`src/rtl/pipe_pkg.sv`:
```
// Shared types and default constants for the skid-buffered pipeline stage.
package pipe_pkg;

  typedef enum logic [1:0] {
    EMPTY = 2'd0,
    ONE   = 2'd1,
    TWO   = 2'd2
  } state_t;

  localparam logic [31:0] DEF_RESET_PC   = 32'h0000_3000;
  localparam logic [31:0] DEF_HANDLER_PC = 32'h0000_4180;
  localparam int          DEF_EXC_W      = 5;

endpackage

```
`src/rtl/pipe_sat_cnt.sv`:
```
// Saturating up-counter; sticks at all-ones instead of wrapping.
module pipe_sat_cnt #(
  parameter int W = 16
) (
  input  logic         clk,
  input  logic         reset,
  input  logic         inc,
  output logic [W-1:0] cnt
);

  always_ff @(posedge clk or negedge reset) begin
    if (!reset) begin
      cnt <= '0;
    end else if (inc && (cnt != {W{1'b1}})) begin
      cnt <= cnt + 1'b1;
    end
  end

endmodule

```
`src/rtl/pipe_stage_skid.sv`:
```
// Two-entry (head + skid) pipeline stage with bubble insertion, exception flush
// and a saturating stall counter; in_ready is registered to cut the ready path.
module pipe_stage_skid
  import pipe_pkg::*;
#(
  parameter int              PAYLOAD_W  = 64,
  parameter int              PC_W       = 32,
  parameter int              EXC_W      = DEF_EXC_W,
  parameter int              CNT_W      = 16,
  parameter logic [PC_W-1:0] RESET_PC   = PC_W'(DEF_RESET_PC),
  parameter logic [PC_W-1:0] HANDLER_PC = PC_W'(DEF_HANDLER_PC)
) (
  input  logic                 clk,
  input  logic                 reset,
  input  logic                 in_valid,
  output logic                 in_ready,
  input  logic [PC_W-1:0]      in_pc,
  input  logic                 in_bd,
  input  logic [EXC_W-1:0]     in_exc,
  input  logic [PAYLOAD_W-1:0] in_payload,
  input  logic                 bubble,
  input  logic                 req,
  output logic                 out_valid,
  input  logic                 out_ready,
  output logic [PC_W-1:0]      out_pc,
  output logic                 out_bd,
  output logic [EXC_W-1:0]     out_exc,
  output logic [PAYLOAD_W-1:0] out_payload,
  output logic                 out_is_bubble,
  output logic [1:0]           count,
  output logic [CNT_W-1:0]     stall_cnt
);

  typedef struct packed {
    logic [PC_W-1:0]      pc;
    logic                 bd;
    logic [EXC_W-1:0]     exc;
    logic                 is_bubble;
    logic [PAYLOAD_W-1:0] payload;
  } entry_t;

  localparam int TAIL_W = 1 + EXC_W + 1 + PAYLOAD_W;
  localparam entry_t RESET_ENTRY   = {RESET_PC, {TAIL_W{1'b0}}};
  localparam entry_t HANDLER_ENTRY = {HANDLER_PC, {TAIL_W{1'b0}}};

  state_t state_reg, state_next;
  entry_t head_reg, head_next;
  entry_t skid_reg, skid_next;
  entry_t in_entry, idle_entry;
  logic   in_ready_reg;
  logic   push, pop;

  assign push = in_valid & in_ready_reg;
  assign pop  = (state_reg != EMPTY) & out_ready;

  always_comb begin
    in_entry.pc        = in_pc;
    in_entry.bd        = in_bd;
    in_entry.exc       = in_exc;
    in_entry.is_bubble = bubble;
    in_entry.payload   = bubble ? '0 : in_payload;
  end

  // An empty stage keeps showing the last head PC with all other fields cleared.
  assign idle_entry = {head_reg.pc, {TAIL_W{1'b0}}};

  always_comb begin
    state_next = state_reg;
    head_next  = head_reg;
    skid_next  = skid_reg;
    if (req) begin
      state_next = EMPTY;
      head_next  = HANDLER_ENTRY;
    end else begin
      case (state_reg)
        EMPTY: begin
          if (push) begin
            head_next  = in_entry;
            state_next = ONE;
          end
        end
        ONE: begin
          if (push && pop) begin
            head_next = in_entry;
          end else if (pop) begin
            head_next  = idle_entry;
            state_next = EMPTY;
          end else if (push) begin
            skid_next  = in_entry;
            state_next = TWO;
          end
        end
        TWO: begin
          if (pop) begin
            head_next  = skid_reg;
            state_next = ONE;
          end
        end
        default: begin
          state_next = EMPTY;
          head_next  = RESET_ENTRY;
        end
      endcase
    end
  end

  always_ff @(posedge clk or negedge reset) begin
    if (!reset) begin
      state_reg    <= EMPTY;
      head_reg     <= RESET_ENTRY;
      skid_reg     <= '0;
      in_ready_reg <= 1'b1;
    end else begin
      state_reg    <= state_next;
      head_reg     <= head_next;
      skid_reg     <= skid_next;
      in_ready_reg <= (state_next != TWO);
    end
  end

  assign in_ready      = in_ready_reg;
  assign out_valid     = (state_reg != EMPTY);
  assign out_pc        = head_reg.pc;
  assign out_bd        = head_reg.bd;
  assign out_exc       = head_reg.exc;
  assign out_payload   = head_reg.payload;
  assign out_is_bubble = head_reg.is_bubble;
  assign count         = state_reg;

  pipe_sat_cnt #(.W(CNT_W)) u_stall_cnt (
    .clk   (clk),
    .reset (reset),
    .inc   (out_valid & ~out_ready),
    .cnt   (stall_cnt)
  );

endmodule

```
`config.mk`:
```
export PLATFORM = ihp-sg13g2
export DESIGN_NAME = pipe_stage_skid
export DESIGN_NICKNAME = d
export VERILOG_FILES = /design/src/rtl/pipe_pkg.sv /design/src/rtl/pipe_sat_cnt.sv /design/src/rtl/pipe_stage_skid.sv
export SDC_FILE = /design/constraint.sdc
export NUM_CORES = 1
export LEC_CHECK = 0
export BUFFER_PORTS_ARGS = -buffer_cell sg13g2_buf_2
export CORE_ASPECT_RATIO = 0.8
export CORE_MARGIN = 20
export CORE_UTILIZATION = 38
export DETAILED_ROUTE_END_ITERATION = 10
export SYNTH_ARGS = -nofsm -noshare
export SYNTH_HDL_FRONTEND = slang
export SYNTH_SLANG_ARGS = --single-unit
```
`constraint.sdc`:
```
create_clock -name clk -period 1.4 [get_ports clk]
set_clock_uncertainty 0.2 [all_clocks]
set_input_delay 0.07 -clock clk [delete_from_list [all_inputs] [get_ports clk]]
set_output_delay 0.07 -clock clk [all_outputs]
set_load 0.01 [all_outputs]
```
==> impl_metrics.toml, run 1 <==
[setup_path]
cp-startpoint = "u_stall_cnt.cnt[3]"
start_kind = "flip-flop"
crit_fanout = 8
reg2regPathDepth = 5
r2r-start = "u_stall_cnt.cnt[3]"
crit_end = "u_stall_cnt.cnt[9]"
crit_slowest_cell = "or4_2"
cpPeakStageDelay_ns = 0.33
crit_cells = 5
path_cells = "nand4_1, buf_1, or4_2, nand3_1, nor2b_1"
critical_path_buf_inv_count = 1
path_class = "flip-flop to flip-flop"
reg2reg_to = "u_stall_cnt.cnt[9]"
endpoint_kind = "flip-flop"
crit_family = "simple AND/OR/NAND/NOR gates"
critPathRequiredTime_ns = 1.36
reg2reg_slack_ns = 0.04
cp.arrival_ns = 1.32

[floorplan]
core-area_um2 = 45700
well_tap_count = 0
initial_core_util_pct = 39.1
ios = 231
die_area_um2 = 66100
die_height_um = 234
chipWidth_um = 283
rows = 50

[timing]
tightest_slew_ns = 0.231
slew_violations = 0
setup_tns_ns = 0
fmax_ghz = 0.735
setup_viol = 0
hold_viol_final = 1
setup_slack_ns = 0.0398
fin_crit_ns = 1.36
fin_hold_ws_ns = -0.0246
relSlewSlack_pct = 90.8
drv_fanout = 0
rsz0062_at_grt = "yes"
post-route-period-util_pct = 97.2

[logic_synthesis]
yosys_warnings = 1
synth_comb_area_leader = "compound AO/OA/AOI/OAI gates"
synth_area_per_cell_um2 = 20.7
postSynthCellCount = 863
synth.net_count = 971
ys_seq_area_share_pct = 61.7
ys_types = 32
ys.flop_type = "dfrbpq_1"
synthesis.area_um2 = 17900
synth_compound_area_share_pct = 13.0
synth_xor_xnor_area_share_pct = 0.244
ys_seq_elements = 225
synthMuxAreaShare_pct = 10.7
synthSimpleGateAreaFrac_pct = 10.6

[final_layout]
layout_commonest_cell = "buf_2"
largest_reg_flops = 103
final_cell_count_no_fill = 1355
fin_nets = 1460
fillers = 2335
syn2layout_area_growth_pct = 39.8
insertedDiodeCount = 0
design_area_um2 = 25000
layout-drive-gt1-share_pct = 28.9
layout_common_cells = "buf_2, dfrbpq_1, dlygate4sd3_1, mux2_1, a22oi_1"
utilization_pct = 54.7

[detailed_routing]
drc = 0
metal2Wirelength_um = 20700
drt_pass1_iterations = 4
wl_metal3_um = 19900
viasPerCell = 5.98
wire_per_inst_um = 30.4
ant_nets = 0
vias = 8106
wl_um = 41200
wl_metal4_um = 617
drtIter0Drc = 330

[worst_hold_path]
hold_path.class = "input pin to flip-flop"
hold_depth = 5

[clock_tree]
clockBufferDepth = 3
root_buffer = "buf_8"
clk_latency_ns = 0.29
cts-htree-levels = 3
cts_buffers = 38
cts_sinks = 225
clk_pin_slew_worst_paths_ns = 0.03
tritoncts = "built"

[placed_design]
finalWeightedCongestion = 0.558
post-place-ws_ns = -0.0456
dp.cells = 1195
io_buffers = 230
placed_area_um2 = 21100
hpwlAfterDp_um = 30900

[global_routing]
grt_usage_pct = 8.08
grt_pass1_wl_um = 62800
use_metal4_pct = 0
grt_use_metal2_pct = 18.3
grt-busiest-layer = "Metal2"
grtUsagemetal3_pct = 14.4
grt_pass1_vias = 9076
antenna_found_initial = 0
grt_overflow = 0
grt_max_degree = 9

[pwr]
max-vdd-ir-drop_mv = 10.6
totalPowerFinal_mw = 18.3
powerDensity_nw_per_um2 = 731
p_leak_nw = 1530

[job]
cap_violations = 0

[run_status]
status = "finished with violations"
violations = "hold timing"
-- synth_stat cells (8+ instances only) --
cell	n	area (µm²)
buf_1	45	327
a21o_1	28	356
inv_1	10	54.4
buf_4	8	116
buf_2	17	154
nand3_1	8	72.6
o21ai_1	78	708
mux2_1	105	1910
a22oi_1	99	1070
a21oi_1	15	136
nor2b_1	71	644
nor2_1	37	269
nand2_1	80	581
dfrbpq_1	225	11000
-- cell families (layout without fill, tap and decap cells) --
logic type,after synthesis,count (layout)
compound gates,224,224
xor+xnor,3,3
buf+inv,81,573
flops,225,225
mux,105,105
simple gates,225,225
-- worst reg2reg max path, delay by kind of cell (launching register included) --
family | cells | stage delay, ns
AND/OR/NAND/NOR | 4 | 0.69
flip-flops | 1 | 0.21
buffers and inverters | 1 | 0.13
-- timing repair --
item / 4_1_cts / 5_1_grt
setup endpoints to repair: 86 / 201
setup buffers: 1 / 8
hold endpoints to repair: 211 / 1
hold buffers: 109 / 1
pin swaps: 1 / 16
gates resized for setup: 11 / 56
-- area by class of cell --
type                            count  area [µm²]  area share [%]
Inverter                           10        54.4           0.218
Multi-Input combinational cell    557        6220            24.9
Clock inverter                      1        5.44          0.0218
Clock buffer                       42        1710            6.84
Timing Repair Buffer              520        5970            23.9
Sequential cell                   225       11000            44.1
-- where the power goes --
group | switching, mW | internal (mW)
logic | 0.866 | 1.15
registers | 0.364 | 10.1
clock network | 1.93 | 3.89
total | 3.16 | 15.1
-- per-layer routing --
| layer | share of wire, % | up-vias |
|---|---|---|
| Metal1 | - | 4225 |
| Metal5 | 0 | - |
| Metal3 | 48 | 82 |
| Metal4 | 1.5 | 0 |
| Metal2 | 50 | 3799 |
-- worst min path at each step --
| stage | from | endpoint | slack, ns |
|---|---|---|---|
| 2_1_floorplan | reset | count[0] | -0.03 |
| 3_5_place_dp | req | count[0] | 0.06 |
| 5_1_grt | out_ready | count[0] | 0.01 |
| 4_1_cts | out_ready | u_stall_cnt.cnt[0] | 0.02 |
| 3_3_place_gp | req | count[0] | 0.06 |
| 6_report | out_ready | count[0] | -0.02 |
No activity file was read; power rests on OpenSTA's default activity.
==> inputs of run 2 (changes only) <==
--- a/config.mk
+++ b/config.mk
@@ -10,6 +10,7 @@
 export CORE_MARGIN = 20
 export CORE_UTILIZATION = 38
 export DETAILED_ROUTE_END_ITERATION = 10
+export SETUP_SLACK_MARGIN = 0.1
 export SYNTH_ARGS = -nofsm -noshare
 export SYNTH_HDL_FRONTEND = slang
 export SYNTH_SLANG_ARGS = --single-unit
==> impl_metrics.toml, run 2 (synthesis gave the netlist of run 1 again) <==
[run_status]
status = "finished with violations"
violations = "setup timing"

[timing]
setup_viol = 2
relSlewSlack_pct = 89.9
setup_slack_ns = -0.0466
drv_fanout = 0
tightest_slew_ns = 0.254
post-route-period-util_pct = 103
hold_viol_final = 0
slew_violations = 0
fin_crit_ns = 1.45
fmax_ghz = 0.691
rsz0062_at_grt = "yes"

[final_layout]
design_area_um2 = 26500
largest_reg_flops = 103
fin_nets = 1509
syn2layout_area_growth_pct = 48.2
utilization_pct = 58.0
layout_commonest_cell = "buf_2"
regArea_um2 = 11000
multiInputGateArea_um2 = 6260
layout-drive-gt1-share_pct = 30.6
fillers = 2243
insertedDiodeCount = 0
final_cell_count_no_fill = 1404
layout_common_cells = "buf_2, dfrbpq_1, dlygate4sd3_1, mux2_1, buf_1"

[detailed_routing]
wire_per_inst_um = 31.3
wl_metal4_um = 678
wl_um = 43900
vias = 8360
wl_metal3_um = 20900
metal2Wirelength_um = 22300
ant_nets = 0
drt_pass1_iterations = 4
drc = 0
viasPerCell = 5.95
drtIter0Drc = 371

[clock_tree]
clk_latency_ns = 0.29
cts-htree-levels = 3
root_buffer = "buf_8"
tritoncts = "built"
cts_buffers = 38
clk_pin_slew_worst_paths_ns = 0.03
clockBufferDepth = 3
cts_sinks = 225

[floorplan]
chipWidth_um = 283
well_tap_count = 0
die_height_um = 234
rows = 50
die_area_um2 = 66100
ios = 231
initial_core_util_pct = 39.1
core-area_um2 = 45700

[placed_design]
dp.cells = 1197
placed_area_um2 = 21100
io_buffers = 230
finalWeightedCongestion = 0.562
hpwlAfterDp_um = 31900
post-place-ws_ns = -0.0806

[setup_path]
r2r-start = "in_ready"
path_cells = "nand2b_2, buf_1, buf_2, buf_2, buf_2, buf_2, buf_2, buf_2, nor2_2, a21oi_2, nor3_2"
cpPeakStageDelay_ns = 0.19
reg2reg_slack_ns = -0.05
critPathRequiredTime_ns = 1.34
critical_path_buf_inv_count = 7
endpoint_kind = "flip-flop"
crit_fanout = 4
cp.arrival_ns = 1.39
start_kind = "flip-flop"
cp_common_cell = "buf_2"
crit_family = "buffers and inverters"
crit_slowest_cell = "dfrbpq_2"
reg2reg_to = "count[1]"
reg2regPathDepth = 11
path_class = "flip-flop to flip-flop"

[global_routing]
grt_max_degree = 9
grt_usage_pct = 8.41
grt-busiest-layer = "Metal2"
grt_pass1_wl_um = 65300
grt_pass1_vias = 9139
grtUsagemetal3_pct = 14.7
antenna_found_initial = 0
grt_overflow = 0
grt_use_metal2_pct = 19.4
use_metal4_pct = 0

[worst_hold_path]
hold_depth = 5
hold_path.class = "input pin to flip-flop"
worstHoldStart = "out_ready"
holdPathEnd = "u_stall_cnt.cnt[8]"

[pwr]
max-vdd-ir-drop_mv = 12.1
p_leak_nw = 1470
totalPowerFinal_mw = 18.6
powerDensity_nw_per_um2 = 700

[job]
cap_violations = 0
run 2: worst max path at each step:
stage,endpoint,slack (ns),cells after the start,start
2_1_floorplan,u_stall_cnt.cnt[14],-0.003,6,u_stall_cnt.cnt[0]
3_5_place_dp,out_payload[14],-0.08,6,in_ready
6_report,count[1],-0.05,11,in_ready
4_1_cts,out_payload[57],0.08,7,in_ready
5_1_grt,count[1],-0.09,11,in_ready
3_3_place_gp,out_payload[3],-0.04,6,in_ready
run 2: layout make-up:
cell class                      count  share of cell area (%)
Multi-Input combinational cell    557                    23.6
Clock inverter                      1                  0.0205
Inverter                           10                   0.205
Sequential cell                   225                    41.7
Clock buffer                       42                    6.45
Timing Repair Buffer              569                    28.1
run 2: stage by stage:
step	setup TNS (ns)	hold WS (ns)
floorplan	-0.00349	-0.0330
global placement	-0.327	0.0540
detailed placement	-1.44	0.0640
CTS	0	0.0106
global route	-2.18	0.0560
finish	-0.0872	0.0520
run 2: report_power, final:
group / switching [mW] / total, mW / internal (mW)
Sequential: 0.344 / 10.4 / 10.1
Combinational: 0.968 / 2.33 / 1.36
Clock: 1.94 / 5.83 / 3.89
run 2: timing repair:
action,CTS,global route
setup endpoints to repair,205,213
hold buffers,112,0
pin swaps,19,42
endpoints found under the hold margin,211,0
setup buffers,32,20
gates resized for setup,57,117
run 2: worst reg2reg max path: stages, from the launching register on:
cell	delay [ns]
dfrbpq_2	0.19
nand2b_2	0.11
buf_1	0.08
buf_2	0.08
buf_2	0.08
buf_2	0.08
buf_2	0.07
buf_2	0.07
buf_2	0.08
nor2_2	0.06
a21oi_2	0.08
nor3_2	0.13
run 2: layer usage:
metal	share of wire [%]	vias to the layer above
Metal2	51	3941
Metal1	-	4321
Metal4	1.5	0
Metal3	48	98
Metal5	0	-
==> inputs of run 3 (changes only) <==
--- a/config.mk
+++ b/config.mk
@@ -9,6 +9,7 @@
 export CORE_ASPECT_RATIO = 0.8
 export CORE_MARGIN = 20
 export CORE_UTILIZATION = 38
+export CTS_BUF_LIST = sg13g2_buf_8
 export DETAILED_ROUTE_END_ITERATION = 10
 export SETUP_SLACK_MARGIN = 0.1
 export SYNTH_ARGS = -nofsm -noshare
==> impl_metrics.toml, run 3 (synthesis gave the netlist of run 1 again) <==
[floorplan]
die_height_um = 234
well_tap_count = 0
chipWidth_um = 283
rows = 50
ios = 231
core-area_um2 = 45700
initial_core_util_pct = 39.1
die_area_um2 = 66100

[setup_path]
start_kind = "flip-flop"
r2r-start = "in_ready"
reg2reg_to = "count[1]"
reg2regPathDepth = 11
cp-startpoint = "in_ready"
endpoint_kind = "flip-flop"
cp.arrival_ns = 1.38
reg2reg_slack_ns = -0.05
path_class = "flip-flop to flip-flop"
critPathRequiredTime_ns = 1.34
crit_fanout = 4

[global_routing]
grt_pass1_wl_um = 65100
grt_usage_pct = 8.39
antenna_found_initial = 0
grt_overflow = 0
grt_max_degree = 9
grt_pass1_vias = 9082

[final_layout]
syn2layout_area_growth_pct = 45.1
insertedDiodeCount = 0
layout-drive-gt1-share_pct = 31.2
largest_reg_flops = 103
fin_nets = 1518
layout_common_cells = "buf_2, dfrbpq_1, dlygate4sd3_1, mux2_1, buf_1"
layout_commonest_cell = "buf_2"

[pwr]
powerDensity_nw_per_um2 = 640
totalPowerFinal_mw = 16.6
p_leak_nw = 1490
max-vdd-ir-drop_mv = 13.7

[timing]
rsz0062_at_grt = "yes"
hold_viol_final = 0
relSlewSlack_pct = 90.1
slew_violations = 0
post-route-period-util_pct = 103
drv_fanout = 0
setup_slack_ns = -0.0458
fin_crit_ns = 1.45
setup_tns_ns = -0.101
tightest_slew_ns = 0.249
setup_viol = 3
fmax_ghz = 0.692

[clock_tree]
cts-htree-levels = 3
clk_pin_slew_worst_paths_ns = 0.03
tritoncts = "built"
cts_sinks = 225
clockBufferDepth = 3
cts_buffers = 38
clk_latency_ns = 0.27
root_buffer = "buf_8"

[placed_design]
io_buffers = 230
hpwlAfterDp_um = 31900
finalWeightedCongestion = 0.562

[detailed_routing]
drt_pass1_iterations = 4
drc = 0
wl_um = 43800
wire_per_inst_um = 31.0
viasPerCell = 5.96
ant_nets = 0
drtIter0Drc = 424
vias = 8418

[run_status]
status = "finished with violations"
violations = "setup timing"

[job]
cap_violations = 0

[worst_hold_path]
hold_path.class = "input pin to async pin"
==> run 3: changes by cell type in the layout (fill, tap and decap cells not counted), moves of 2 or more <==
| cell | previous run | this run |
|---|---|---|
| buf_8 | 47 | 87 |
| buf_16 | 61 | 27 |
| buf_1 | 100 | 103 |
| nor2_1 | 33 | 30 |
| nor2_2 | 5 | 8 |
| inv_8 | 0 | 2 |
==> run 3: how the worst max path moves through the flow <==
stage                                      to  slack [ns]  depth (start not counted)
after floorplan           u_stall_cnt.cnt[14]      -0.003                          6
after global placement         out_payload[3]       -0.04                          6
after detailed placement      out_payload[14]       -0.08                          6
after CTS                     out_payload[60]        0.07                          7
after global routing                 count[1]        -0.1                         11
final                                count[1]       -0.05                         11
==> run 3: final cells by class <==
type	count	area [µm²]
multi-input cells	557	6270
inverters	10	67.1
repair buffers	578	7590
fillers	2276	19800
flip-flops and latches	225	11000
clock inverters	2	23.6
clock buffers	41	967
==> run 3: power by group <==
part	switching [mW]	total, mW	internal (mW)
clock	1.67	3.84	2.18
sequential	0.345	10.4	10.0
combinational	0.981	2.37	1.39
total	2.99	16.6	13.6
==> run 3: critical path, cell delays in order (launching register included) <==
cell and delay (ns):
dfrbpq_2 0.19, nand2b_2 0.12, buf_1 0.08, buf_2 0.08, buf_2 0.08, buf_2 0.08
buf_2 0.07, buf_2 0.07, buf_2 0.08, nor2_2 0.06, a21oi_2 0.08, nor3_2 0.12
==> run 3: timing repair <==
action	in CTS	in global routing
gates resized for setup	66	127
setup endpoints to repair	204	213
hold endpoints to repair	207	0
setup buffers	35	27
hold buffers	111	0
pin swaps	21	45
==> run 3: stage by stage <==
| stage | setup slack, ns | cell area (µm²) | util [%] | hold slack [ns] | std cells |
|---|---|---|---|---|---|
| after CTS | 0.0732 | 24600 | 53.7 | 0.00764 | 1386 |
| after floorplan | -0.00349 | 17900 | - | -0.0330 | 863 |
| final | -0.0458 | 26000 | 56.8 | 0.0255 | 1413 |
| after global placement | -0.0428 | 21100 | 46.2 | 0.0540 | 1197 |
| after global routing | -0.0966 | 26000 | 56.8 | 0.0137 | 1413 |
| after detailed placement | -0.0806 | 21100 | 46.2 | 0.0640 | 1197 |
==> run 3: layer usage <==
metal	track usage, %	up-vias	routed length, µm
Metal1	-	4345	-
Metal2	19.5	3950	22400
Metal3	14.6	123	20700
Metal4	0	0	733
Metal5	0	-	0
